===== src/rtl/fixed_select_pkg.sv =====
// Shared types and constants for the fixed-predictor order selector.
package fixed_select_pkg;

    typedef enum logic [2:0] {
        ST_IDLE  = 3'd0,
        ST_CLR   = 3'd1,
        ST_FEED  = 3'd2,
        ST_FLUSH = 3'd3,
        ST_CMP   = 3'd4,
        ST_DONE  = 3'd5
    } state_t;

    localparam int NUM_ORDERS = 5;

    // Wide enough that |-32768| = 32768 is representable.
    localparam int ABS_W = 17;

endpackage


===== src/rtl/fixed_abs_accum.sv =====
// Absolute-value accumulator for one predictor order.
// Build option: FIXED_SELECT_SAT_EN makes the sum saturate at all-ones
// instead of wrapping.
module fixed_abs_accum
    import fixed_select_pkg::*;
#(
    parameter int SUM_W = 32
) (
    input  logic                    iClock,
    input  logic                    iReset_n,
    input  logic                    iClear,
    input  logic                    iEnable,
    input  logic signed [15:0]      iResidual,
    output logic [SUM_W-1:0]        oSum
);

    logic signed [ABS_W-1:0] res_ext;
    logic [ABS_W-1:0]        res_abs;
    logic [SUM_W:0]          sum_wide;
    logic [SUM_W-1:0]        sum_next;

    // Magnitude at 17 bits, then add with one carry bit of headroom.
    always_comb begin
        res_ext  = {iResidual[15], iResidual};
        res_abs  = res_ext[ABS_W-1] ? $unsigned(-res_ext) : $unsigned(res_ext);
        sum_wide = {1'b0, oSum} + (SUM_W+1)'(res_abs);
`ifdef FIXED_SELECT_SAT_EN
        sum_next = sum_wide[SUM_W] ? {SUM_W{1'b1}} : sum_wide[SUM_W-1:0];
`else
        sum_next = sum_wide[SUM_W-1:0];
`endif
    end

    // Running sum register; clear has priority over accumulate.
    always_ff @(posedge iClock or negedge iReset_n) begin
        if (!iReset_n) begin
            oSum <= '0;
        end else if (iClear) begin
            oSum <= '0;
        end else if (iEnable) begin
            oSum <= sum_next;
        end
    end

endmodule


===== src/rtl/fixed_order_selector.sv =====
// Sequences five fixed-predictor encoders over one block and reports the
// order with the smallest sum of |residual|.
// Build option: FIXED_SELECT_SAT_EN (saturating accumulators).
//
// state    | meaning
// ---------+-----------------------------------------------------------
// ST_IDLE  | waiting for iStart
// ST_CLR   | one cycle: reset encoders, clear sums and counters
// ST_FEED  | accepting samples; encoders enabled per accepted sample
// ST_FLUSH | LATENCY cycles of zero samples to drain encoder pipelines
// ST_CMP   | five cycles, compare order cmp_idx against the running best
// ST_DONE  | one-cycle oDone pulse with the result registered
module fixed_order_selector
    import fixed_select_pkg::*;
#(
    parameter int BLOCK_SIZE = 4096,
    parameter int LATENCY    = 8,
    parameter int WARMUP     = 4,
    parameter int SUM_W      = 32
) (
    input  logic                    iClock,
    input  logic                    iReset_n,
    input  logic                    iStart,
    input  logic                    iValid,
    input  logic signed [15:0]      iSample,
    output logic                    oReady,
    output logic                    oEncReset,
    output logic                    oEncEnable,
    output logic signed [15:0]      oEncSample,
    input  logic signed [15:0]      iResidual0,
    input  logic signed [15:0]      iResidual1,
    input  logic signed [15:0]      iResidual2,
    input  logic signed [15:0]      iResidual3,
    input  logic signed [15:0]      iResidual4,
    output logic [2:0]              oBestOrder,
    output logic [SUM_W-1:0]        oBestSum,
    output logic                    oDone,
    output logic                    oBusy
);

    localparam int S_W = $clog2(BLOCK_SIZE + 1);
    localparam int E_W = $clog2(BLOCK_SIZE + LATENCY + 1);
    localparam int F_W = $clog2(LATENCY + 1);

    state_t state, state_nxt;

    logic [S_W-1:0]          s_cnt;
    logic [E_W-1:0]          e_cnt;
    logic [F_W-1:0]          flush_cnt;
    logic [2:0]              cmp_idx;
    logic [2:0]              best_order;
    logic [SUM_W-1:0]        best_sum;
    logic [SUM_W-1:0]        cmp_sum;
    logic                    cmp_take;
    logic                    accept;
    logic                    last_accept;
    logic                    acc_en;
    logic signed [15:0]      residual [NUM_ORDERS];
    logic [SUM_W-1:0]        acc_sum  [NUM_ORDERS];

    assign residual[0] = iResidual0;
    assign residual[1] = iResidual1;
    assign residual[2] = iResidual2;
    assign residual[3] = iResidual3;
    assign residual[4] = iResidual4;

    assign accept      = (state == ST_FEED) && iValid;
    assign last_accept = accept && (s_cnt == S_W'(BLOCK_SIZE - 1));

    // e_cnt is the enable count before this cycle's increment; the residual
    // on the inputs belongs to sample j = e_cnt - LATENCY.
    assign acc_en = oEncEnable
                 && (e_cnt >= E_W'(LATENCY + WARMUP))
                 && (e_cnt <  E_W'(LATENCY + BLOCK_SIZE));

    // State register.
    always_ff @(posedge iClock or negedge iReset_n) begin
        if (!iReset_n) begin
            state <= ST_IDLE;
        end else begin
            state <= state_nxt;
        end
    end

    // Next state and encoder-side outputs.
    always_comb begin
        state_nxt  = state;
        oReady     = 1'b0;
        oEncReset  = 1'b0;
        oEncEnable = 1'b0;
        oEncSample = '0;
        oDone      = 1'b0;
        oBusy      = (state != ST_IDLE);
        unique case (state)
            ST_IDLE: begin
                if (iStart) state_nxt = ST_CLR;
            end
            ST_CLR: begin
                oEncReset = 1'b1;
                state_nxt = ST_FEED;
            end
            ST_FEED: begin
                oReady     = 1'b1;
                oEncEnable = iValid;
                oEncSample = iSample;
                if (last_accept) state_nxt = ST_FLUSH;
            end
            ST_FLUSH: begin
                oEncEnable = 1'b1;
                if (flush_cnt == '0) state_nxt = ST_CMP;
            end
            ST_CMP: begin
                if (cmp_idx == 3'(NUM_ORDERS - 1)) state_nxt = ST_DONE;
            end
            ST_DONE: begin
                oDone     = 1'b1;
                state_nxt = ST_IDLE;
            end
            default: state_nxt = ST_IDLE;
        endcase
    end

    // Sample counter, enable counter and flush down-counter.
    always_ff @(posedge iClock or negedge iReset_n) begin
        if (!iReset_n) begin
            s_cnt     <= '0;
            e_cnt     <= '0;
            flush_cnt <= '0;
        end else begin
            case (state)
                ST_CLR: begin
                    s_cnt <= '0;
                    e_cnt <= '0;
                end
                ST_FEED: begin
                    if (accept) begin
                        s_cnt     <= s_cnt + 1'b1;
                        e_cnt     <= e_cnt + 1'b1;
                        flush_cnt <= F_W'(LATENCY - 1);
                    end
                end
                ST_FLUSH: begin
                    e_cnt     <= e_cnt + 1'b1;
                    flush_cnt <= flush_cnt - 1'b1;
                end
                default: begin
                end
            endcase
        end
    end

    // Select the sum under comparison; strictly-less keeps ties on the lower order.
    always_comb begin
        cmp_sum = acc_sum[0];
        for (int k = 1; k < NUM_ORDERS; k++) begin
            if (cmp_idx == 3'(k)) cmp_sum = acc_sum[k];
        end
        cmp_take = (cmp_idx == 3'd0) || (cmp_sum < best_sum);
    end

    // Running best and the registered result, published on entry to ST_DONE.
    always_ff @(posedge iClock or negedge iReset_n) begin
        if (!iReset_n) begin
            cmp_idx    <= '0;
            best_order <= '0;
            best_sum   <= '0;
            oBestOrder <= '0;
            oBestSum   <= '0;
        end else if (state == ST_CMP) begin
            cmp_idx <= cmp_idx + 1'b1;
            if (cmp_take) begin
                best_order <= cmp_idx;
                best_sum   <= cmp_sum;
            end
            if (cmp_idx == 3'(NUM_ORDERS - 1)) begin
                oBestOrder <= cmp_take ? cmp_idx : best_order;
                oBestSum   <= cmp_take ? cmp_sum : best_sum;
            end
        end else begin
            cmp_idx <= '0;
        end
    end

    for (genvar k = 0; k < NUM_ORDERS; k++) begin : g_accum
        fixed_abs_accum #(
            .SUM_W (SUM_W)
        ) u_accum (
            .iClock    (iClock),
            .iReset_n  (iReset_n),
            .iClear    (oEncReset),
            .iEnable   (acc_en),
            .iResidual (residual[k]),
            .oSum      (acc_sum[k])
        );
    end

endmodule


===== config.mk =====
export PLATFORM = ihp-sg13g2
export DESIGN_NAME = fixed_order_selector
export DESIGN_NICKNAME = d
export VERILOG_FILES = /design/src/rtl/fixed_select_pkg.sv /design/src/rtl/fixed_abs_accum.sv /design/src/rtl/fixed_order_selector.sv
export SDC_FILE = /design/constraint.sdc
export NUM_CORES = 1
export LEC_CHECK = 0
export ABC_AREA = 1
export BUFFER_PORTS_ARGS = -buffer_cell sg13g2_buf_4
export CORE_UTILIZATION = 55
export CTS_BUF_LIST = sg13g2_buf_16
export CTS_CLUSTER_DIAMETER = 40
export DETAILED_ROUTE_END_ITERATION = 6
export HOLD_SLACK_MARGIN = 0.03
export PLACE_DENSITY = 0.75
export SYNTH_ARGS = -nofsm -noshare
export SYNTH_HDL_FRONTEND = slang
export SYNTH_SLANG_ARGS = --single-unit

===== constraint.sdc =====
create_clock -name iClock -period 4.7 [get_ports iClock]
set_input_delay 0.47 -clock iClock [delete_from_list [all_inputs] [get_ports iClock]]
set_output_delay 0.47 -clock iClock [all_outputs]
set_load 0.03 [all_outputs]

==> results of run 1 <==
-- critical path: stages (launching register included) --
cell             delay (ns)
sg13g2_dfrbpq_1        0.21
sg13g2_nor2_1          0.14
sg13g2_nand2_1         0.28
sg13g2_buf_1           0.20
sg13g2_inv_2           0.09
sg13g2_buf_1           0.17
sg13g2_buf_1           0.20
sg13g2_nand2_1         0.09
sg13g2_nand2_1         0.10
sg13g2_inv_1           0.05
sg13g2_a22oi_1         0.11
sg13g2_nand2b_1        0.08
sg13g2_a221oi_1        0.13
sg13g2_nand3b_1        0.17
sg13g2_nor2_1          0.11
sg13g2_nand4_1         0.13
sg13g2_a21oi_1         0.10
sg13g2_nand2_1         0.07
sg13g2_nand2_1         0.10
sg13g2_buf_1           0.17
sg13g2_buf_1           0.16
sg13g2_buf_1           0.20
sg13g2_inv_1           0.09
sg13g2_nand2_1         0.04
sg13g2_nand2_1         0.08
sg13g2_nand2_1         0.05
sg13g2_nand2_1         0.06
-- power groups by stage --
stage,logic [µW],clock network (µW),registers [µW]
global placement,2490,0,3840
floorplan,1900,0,3770
detailed placement,2560,0,3840
finish,2610,3700,3820
CTS,2580,3720,3820
global route,2900,3820,3860
-- cell usage after synthesis (9+ instances only) --
master and number:
sg13g2_nor2_2 38, sg13g2_a22oi_1 35, sg13g2_dfrbpq_1 266, sg13g2_nor2b_1 46, sg13g2_nor3_1 62, sg13g2_buf_4 21, sg13g2_nand3_1 217, sg13g2_nand2_2 44
sg13g2_o21ai_1 229, sg13g2_nand4_1 27, sg13g2_nor3_2 9, sg13g2_nor4_1 11, sg13g2_a21oi_1 160, sg13g2_buf_8 12, sg13g2_buf_2 18, sg13g2_nand3b_1 58
sg13g2_nand2b_2 9, sg13g2_buf_1 78, sg13g2_nand2_1 619, sg13g2_nor2_1 231, sg13g2_xnor2_1 59, sg13g2_xor2_1 12, sg13g2_inv_1 361, sg13g2_nand2b_1 64
sg13g2_a21o_1 13, sg13g2_a221oi_1 11
-- registers in the layout (all words and copies together), names as in the netlist --
signal and flops:
best_order 3, best_sum 32, cmp_idx 3, e_cnt 13, flush_cnt 4, g_accum.u_accum.oSum 160, oBestOrder 3, oBestSum 32
s_cnt 13, state 3
-- cells by family after synthesis --
group | after synthesis | synth area share, %
multiplexers | 3 | 0.159
flip-flops | 266 | 38.2
buffers and inverters | 501 | 9.89
AO/OA/AOI/OAI | 454 | 12.7
XOR/XNOR | 71 | 3.02
AND/OR/NAND/NOR | 1462 | 36.1
-- final cells by class --
type,instances,area (µm²),share of cell area [%]
Multi-Input combinational cell,1990,17700,43.8
Timing Repair Buffer,327,3500,8.64
Clock buffer,87,3950,9.75
Inverter,372,2060,5.09
Sequential cell,266,13000,32.2
Clock inverter,31,232,0.574
-- worst paths after layout --
check	slack [ns]	to	cells past startpoint	startpoint
max	1.20	oBestOrder[2]	26	cmp_idx[0]
min reg2reg	0.29	e_cnt[12]	2	e_cnt[12]
max in group asynchronous	3.11	g_accum[4].u_accum.oSum[20]	6	iReset_n
min	0.29	e_cnt[12]	2	e_cnt[12]
min in group asynchronous	0.39	g_accum[0].u_accum.oSum[5]	1	iReset_n
max reg2reg	1.20	oBestOrder[2]	26	cmp_idx[0]
-- layer usage --
metal   up-vias  wire [µm]
Metal5        -          0
Metal4        0       3620
Metal3      623      30700
Metal2     8500      37800
Metal1     9671          -
-- per-stage QoR --
step	utilization [%]	instance area (µm²)	setup slack [ns]
global route	66.3	40500	0.838
finish	66.3	40500	1.20
detailed placement	59.4	36300	1.26
CTS	66.3	40500	1.24
global placement	59.4	36300	1.33
floorplan	-	34100	2.16
==> results.json, run 1 <==
{
  "cts_setup_buffers": 0,
  "postCtsHoldBufs": 0,
  "min-delay-path-class": "flip-flop to flip-flop",
  "chipWidth_um": 284,
  "fmax_mhz": 286,
  "fanout_violations": 1,
  "final_layout_size_suffix_gt1_share_pct": 12.5,
  "syn_avg_cell_area_um2": 12.4,
  "gp_congestion": 0.506,
  "synth_top_area_share_pct": 38.2,
  "design.core.area_um2": 61100,
  "total_power_consumption_of_the_routed_design_uw": 10100,
  "clock_tree.buffer_depth": 3,
  "synthDominantAreaCellType": "sg13g2_dfrbpq_1",
  "final-hold-violation-count": 0,
  "ys_warns": 1,
  "cts.clk_slew.worst_paths_ns": 0.02,
  "track_usage_pct": 11.6,
  "timing.critical_path.from_type": "flip-flop",
  "holdWs_ns": 0.290,
  "chipHeight_um": 284,
  "yosys-top-cells-area": "sg13g2_dfrbpq_1, sg13g2_nand2_1, sg13g2_o21ai_1",
  "worst_path_fanout_max": 8,
  "synth_cell_type_count": 35,
  "grt_setup_unrepaired": "false",
  "synth.ff_latch_count": 266,
  "number_of_instances_resized_during_post_cts_repair": 0,
  "detailroute.via_count": 18800,
  "netSwitchingFraction_pct": 28.4,
  "leading_cell_type_in_the_layout_fill_and_taps_excluded": "sg13g2_nand2_1",
  "die_area_um2": 80700,
  "antenna_found_initial": 0,
  "netSwitchingPower_uw": 2880,
  "portBuffers": 155,
  "most_used_flip_flop_cell_after_synthesis": "sg13g2_dfrbpq_1",
  "gr-total-overflow": 0,
  "peak_ir_drop_on_the_vdd_network_v": 0.0108,
  "worst-endpoint-arrival_ns": 3.68,
  "num-fill-cells": 3053,
  "drt-total-wl_mm": 72.2,
  "synthCells": 2757,
  "worst-endpoint-required_ns": 4.88,
  "post_layout_nonfiller_instances": 3073,
  "clock_power_share_pct": 36.5,
  "layout.cells.most_common_list": "sg13g2_nand2_1, sg13g2_inv_1, sg13g2_dfrbpq_1, sg13g2_nor2_1, sg13g2_o21ai_1",
  "tap-cell-count": 0,
  "p_per_area_nw_per_um2": 250,
  "internal-power_uw": 7250,
  "clock-sinks": 266,
  "clk_root_buffer_cell": "sg13g2_buf_16",
  "detail_route.wl_per_cell_um": 23.5,
  "placed_cells_incl_taps": 2955,
  "antenna_left": 0,
  "cts_tree": "done",
  "setup.worst_path.end_class": "flip-flop",
  "maximum_number_of_pins_on_one_net_before_global_route_repair": 17,
  "avgViaCountPerCell": 6.12,
  "tns_ns": 0,
  "wire_length_of_the_first_global_routing_pass_mm": 115,
  "fp-row-count": 65,
  "seqPwrFrac_pct": 37.7,
  "grt_use_metal4_pct": 0.287,
  "final_max_slew_viol_count": 0,
  "htree_levels": 4,
  "report.final.setup_viol": 0,
  "relSlewSlack_pct": 72.2,
  "p_leak_uw": 1.57,
  "post_route_clock_period_utilization_pct": 74.4,
  "grt_use_metal3_pct": 17.8,
  "synthToLayoutAreaGrowth_pct": 18.6,
  "combPwrFrac_pct": 25.7,
  "initial_core_util_pct": 55.9,
  "num-nets-final": 3131,
  "cp_class": "flip-flop to flip-flop",
  "max-cap-violations": 0,
  "final_critical_path_time_including_i_o_delays_and_setup_ns": 3.50,
  "worst_max_slew_pin_slew_ns": 0.697,
  "violations_in_the_final_reports": "max-fanout violations",
  "status": "finished, violations left",
  "drc_errors": 0,
  "post_synth_instance_area_um2": 34100,
  "antenna_cells": 0,
  "grt_use_metal2_pct": 29.5,
  "busiest_layer": "Metal2",
  "seq_area_frac_synth_pct": 38.2,
  "numCtsBuffers": 74,
  "dp_hpwl_mm": 57.2,
  "firstDrtPassIters": 5,
  "fin_skew_ns": 0.00759,
  "mappedNetlistNets": 2857,
  "grt_pass1_vias": 18000,
  "top_level_ports": 156,
  "worst_skew_pair.late_latency_ns": 0.31,
  "drt_first_iter_violations": 1226
}
(Power assumes the default switching activity.)
==> run 2: changes to the inputs <==
clock period = 3.3 ns   (was 4.7 ns; I/O delays follow)
==> results.json, run 2 (synthesized netlist as in run 1, its figures left out) <==
{
  "holdWs_ns": 0.266,
  "antenna_found_initial": 0,
  "area_of_placed_instances_um2": 36500,
  "register_containing_the_most_flip_flops_in_the_final_layout": "g_accum.u_accum.oSum",
  "clock_power_share_pct": 33.4,
  "design.core.area_um2": 61100,
  "cts.clk_slew.worst_paths_ns": 0.02,
  "layout_top_registers": "g_accum.u_accum.oSum (160), best_sum (32), oBestSum (32)",
  "htree_levels": 3,
  "seqPwrFrac_pct": 39.1,
  "dp_hpwl_mm": 57.5,
  "firstDrtPassIters": 4,
  "min-delay-path-class": "input pin to flip-flop",
  "wire_length_of_the_first_global_routing_pass_mm": 115,
  "final_layout_size_suffix_gt1_share_pct": 13.3,
  "p_leak_uw": 1.57,
  "final_max_slew_viol_count": 0,
  "cts_tree": "done",
  "synthToLayoutAreaGrowth_pct": 17.7,
  "gp_congestion": 0.497,
  "r2r_end": "oBestOrder[0]",
  "clock-sinks": 266,
  "crit_path_max_incr_delay_ns": 0.22,
  "peak_ir_drop_on_the_vdd_network_v": 0.00700,
  "worst_max_slew_pin_slew_ns": 0.430,
  "initial_core_util_pct": 55.9,
  "leading_cell_type_in_the_layout_fill_and_taps_excluded": "sg13g2_nand2_1",
  "r2r_start": "cmp_idx[2]",
  "chipWidth_um": 284,
  "crit_path_frequent_cell": "sg13g2_nand2_1",
  "worst_path_fanout_max": 8,
  "gr-total-overflow": 0,
  "post_route_clock_period_utilization_pct": 89.9,
  "layout.cells.most_common_list": "sg13g2_nand2_1, sg13g2_inv_1, sg13g2_dfrbpq_1, sg13g2_nor2_1, sg13g2_o21ai_1",
  "tap-cell-count": 0,
  "portBuffers": 155,
  "worst_path_max_delay_cell": "sg13g2_dfrbpq_1",
  "timing.critical_path.from_type": "flip-flop",
  "worst-endpoint-required_ns": 3.46,
  "fanout_violations": 0,
  "antenna_cells": 0,
  "report.final.setup_viol": 0,
  "num-nets-final": 3135,
  "antenna_left": 0,
  "final-hold-violation-count": 0,
  "numCtsBuffers": 63,
  "reg2reg_depth": 32,
  "detail_route.wl_per_cell_um": 23.5,
  "cp_class": "flip-flop to flip-flop",
  "relSlewSlack_pct": 82.8,
  "grt_pass1_vias": 18000,
  "postCtsHoldBufs": 0,
  "fin_skew_ns": 0.00689,
  "p_per_area_nw_per_um2": 346,
  "drc_errors": 0,
  "regToRegSetupSlack_ns": 0.33,
  "final_critical_path_time_including_i_o_delays_and_setup_ns": 2.97,
  "track_usage_pct": 11.6,
  "fmax_mhz": 337,
  "internal-power_uw": 9840,
  "setup.worst_path.end_class": "flip-flop",
  "netSwitchingFraction_pct": 29.3,
  "status": "completed",
  "combPwrFrac_pct": 27.5,
  "die_area_um2": 80700,
  "avgViaCountPerCell": 6.10,
  "chipHeight_um": 284,
  "post-route-cell-area_um2": 40200,
  "clk_root_buffer_cell": "sg13g2_buf_16",
  "hold_start": "iResidual0[0]",
  "worst-endpoint-arrival_ns": 3.12,
  "holdPathEnd": "g_accum[0].u_accum.oSum[0]",
  "fp-row-count": 65,
  "largest_register_ffs": 160,
  "drt_first_iter_violations": 1125,
  "detailroute.via_count": 18800,
  "netSwitchingPower_uw": 4070,
  "worst_skew_pair.late_latency_ns": 0.27,
  "clock_tree.buffer_depth": 3,
  "min_delay_path_depth": 3,
  "maximum_number_of_pins_on_one_net_before_global_route_repair": 9,
  "top_level_ports": 156,
  "max-cap-violations": 0,
  "drt-total-wl_mm": 72.4
}
==> run 2: cell types whose count changed in the layout (fill, tap and decap cells not counted), sizes merged <==
cell,previous run,this run
inv,403,405
buf,414,416
==> run 2: critical path: cells and delay by family (launching register included) <==
kind | cells | cell delay, ns
DFF | 1 | 0.22
and+or+nand+nor | 19 | 1.03
AOI/OAI and AO/OA | 5 | 0.72
buffers and inverters | 8 | 0.88
==> run 2: how the worst max path moves through the flow <==
stage	from	end	slack, ns	cells past startpoint
5_1_grt	cmp_idx[2]	best_order[2]	-0.01	36
2_1_floorplan	iResidual3[0]	g_accum[3].u_accum.oSum[29]	0.90	26
3_3_place_gp	cmp_idx[2]	oBestOrder[1]	0.20	35
6_report	cmp_idx[2]	oBestOrder[0]	0.33	32
4_1_cts	cmp_idx[2]	best_sum[27]	0.15	33
3_5_place_dp	cmp_idx[2]	oBestOrder[1]	0.18	35
==> run 2: stage by stage <==
stage	setup slack, ns	util [%]	power [µW]	setup TNS [ns]	cells
finish	0.334	65.8	13900	0	3077
floorplan	0.903	-	8080	0	2757
CTS	0.147	65.7	13800	0	3072
detailed placement	0.184	59.7	9160	0	2965
global route	-0.0114	65.8	14600	-0.0170	3077
global placement	0.205	59.7	9040	0	2965
==> run 2: what timing repair did <==
item | in CTS | in global routing
resized for setup | 0 | 8
endpoints found under the setup margin | 0 | 65
endpoints found under the hold margin | 0 | 0
setup buffers | 0 | 5
==> run 2: final cells by class <==
type / instances / area [µm²]
Clock inverter: 33 / 276
Fill cell: 3094 / 20900
Clock buffer: 74 / 3360
Inverter: 372 / 2060
Sequential cell: 266 / 13000
Multi-Input combinational cell: 1990 / 17700
Timing Repair Buffer: 342 / 3720
==> run 2: power groups by stage <==
stage          Clock [µW]  Combinational, µW  Sequential, µW
6_report             4650               3830            5440
2_1_floorplan           0               2710            5370
4_1_cts              4650               3730            5440
3_5_place_dp            0               3690            5470
5_1_grt              4800               4270            5480
3_3_place_gp            0               3590            5450
==> run 2: routing by layer <==
metal	track usage [%]	routed length [µm]	part of all wire (%)
Metal5	0	2	0.0028
Metal4	0.234	3700	5.1
Metal3	17.7	30800	43
Metal2	29.7	37900	52
==> run 3: changes to the inputs <==
MAX_ROUTING_LAYER = Metal4   (was unset)
==> results.json, run 3 (synthesized netlist as in run 1, its figures left out) <==
{
  "crit_path_frequent_cell": "sg13g2_nand2_1",
  "peak_ir_drop_on_the_vdd_network_v": 0.00699,
  "antenna_left": 0,
  "worst_path_max_delay_cell": "sg13g2_dfrbpq_1",
  "setup.worst_path.end_class": "flip-flop",
  "r2r_end": "oBestOrder[0]",
  "drt_first_iter_violations": 1135,
  "synthToLayoutAreaGrowth_pct": 17.7,
  "top_level_ports": 156,
  "r2r_start": "cmp_idx[2]",
  "internal-power_uw": 9840,
  "track_usage_pct": 16.0,
  "clock_power_share_pct": 33.3,
  "fanout_violations": 0,
  "report.final.setup_viol": 0,
  "gr-total-overflow": 0,
  "leading_cell_type_in_the_layout_fill_and_taps_excluded": "sg13g2_nand2_1",
  "dp_hpwl_mm": 57.5,
  "numCtsBuffers": 63,
  "drc_errors": 0,
  "fp-row-count": 65,
  "max-cap-violations": 0,
  "clock-sinks": 266,
  "layout.cells.most_common_list": "sg13g2_nand2_1, sg13g2_inv_1, sg13g2_dfrbpq_1, sg13g2_nor2_1, sg13g2_o21ai_1",
  "worst_skew_pair.late_latency_ns": 0.27,
  "firstDrtPassIters": 5,
  "maximum_number_of_pins_on_one_net_before_global_route_repair": 9,
  "timing.critical_path.from_type": "flip-flop",
  "die_area_um2": 80700,
  "worst-endpoint-arrival_ns": 3.11,
  "fmax_mhz": 339,
  "holdPathEnd": "g_accum[0].u_accum.oSum[0]",
  "worst_path_fanout_max": 8,
  "final_critical_path_time_including_i_o_delays_and_setup_ns": 2.95,
  "htree_levels": 3,
  "p_leak_uw": 1.57,
  "crit_path_max_incr_delay_ns": 0.22,
  "worst_max_slew_pin_slew_ns": 0.429,
  "final_layout_size_suffix_gt1_share_pct": 13.3,
  "netSwitchingFraction_pct": 29.3,
  "clk_root_buffer_cell": "sg13g2_buf_16",
  "p_per_area_nw_per_um2": 347,
  "netSwitchingPower_uw": 4080,
  "wire_length_of_the_first_global_routing_pass_mm": 116,
  "post-route-cell-area_um2": 40200,
  "grt_pass1_vias": 18100,
  "initial_core_util_pct": 55.9,
  "antenna_cells": 0,
  "post_route_clock_period_utilization_pct": 89.5,
  "drt-total-wl_mm": 72.5,
  "min_delay_path_depth": 3,
  "detail_route.wl_per_cell_um": 23.6,
  "chipWidth_um": 284,
  "worst-endpoint-required_ns": 3.46,
  "min-delay-path-class": "input pin to flip-flop",
  "final-hold-violation-count": 0,
  "status": "completed",
  "hold_start": "iResidual0[0]",
  "tap-cell-count": 0,
  "fin_skew_ns": 0.00664,
  "chipHeight_um": 284,
  "largest_register_ffs": 160,
  "cp_class": "flip-flop to flip-flop",
  "avgViaCountPerCell": 6.09,
  "gp_congestion": 0.618,
  "relSlewSlack_pct": 82.9,
  "num-nets-final": 3135,
  "regToRegSetupSlack_ns": 0.35,
  "portBuffers": 155,
  "reg2reg_depth": 36,
  "clock_tree.buffer_depth": 3,
  "antenna_found_initial": 0,
  "cts.clk_slew.worst_paths_ns": 0.02,
  "detailroute.via_count": 18700,
  "area_of_placed_instances_um2": 36500,
  "total_power_consumption_of_the_routed_design_uw": 13900,
  "combPwrFrac_pct": 27.6,
  "fin_util_pct": 65.8,
  "design.core.area_um2": 61100,
  "register_containing_the_most_flip_flops_in_the_final_layout": "g_accum.u_accum.oSum",
  "cts_tree": "done",
  "postCtsHoldBufs": 0,
  "final_max_slew_viol_count": 0,
  "seqPwrFrac_pct": 39.1,
  "layout_top_registers": "g_accum.u_accum.oSum (160), best_sum (32), oBestSum (32)"
}
## run 3: repair_timing
item / in CTS / in global routing
setup endpoints to repair: 0 / 65
setup buffers: 0 / 5
resized for setup: 0 / 8
## run 3: worst max-delay path, delay by kind of cell, from the launching register on
kind / cells / cell delay [ns]
AO/OA/AOI/OAI: 4 / 0.46
flip-flops: 1 / 0.22
buffers and inverters: 7 / 0.80
AND/OR/NAND/NOR: 25 / 1.36
## run 3: layout make-up
| cell class | count | area, µm² |
|---|---|---|
| clock buffer | 74 | 3360 |
| clock inverter | 33 | 276 |
| fill | 3094 | 20900 |
| inverter | 372 | 2060 |
| multi-input combinational | 1990 | 17700 |
| sequential | 266 | 13000 |
| timing repair buffer | 342 | 3720 |
## run 3: worst max path at each step
stage	slack, ns	depth (start not counted)	start	endpoint
after detailed placement	0.18	35	cmp_idx[2]	oBestOrder[1]
final	0.35	36	cmp_idx[2]	oBestOrder[0]
after global routing	-0.01	36	cmp_idx[2]	best_order[2]
after global placement	0.20	35	cmp_idx[2]	oBestOrder[1]
after CTS	0.15	33	cmp_idx[2]	best_sum[27]
after floorplan	0.90	26	iResidual3[0]	g_accum[3].u_accum.oSum[29]
## run 3: per-layer routing
metal | routed length [µm] | up-vias | GRT usage (%)
Metal1 | - | 9691 | -
Metal2 | 38000 | 8485 | 29.7
Metal3 | 31000 | 568 | 17.7
Metal4 | 3480 | 0 | 0.245
Metal5 | 0 | - | -
## run 3: through the flow
stage	cells	hold slack [ns]	worst slack, ns	TNS, ns
floorplan	2757	0.264	0.903	0
global placement	2965	0.273	0.205	0
detailed placement	2965	0.281	0.184	0
CTS	3072	0.221	0.147	0
global route	3077	0.237	-0.0118	-0.0174
finish	3077	0.264	0.346	0
## run 3: power groups by stage
stage                     Clock [µW]  Combinational (µW)  Sequential, µW
final                           4640                3850            5440
after global placement             0                3590            5450
after global routing            4800                4270            5480
after detailed placement           0                3690            5470
after CTS                       4650                3730            5440
after floorplan                    0                2710            5370
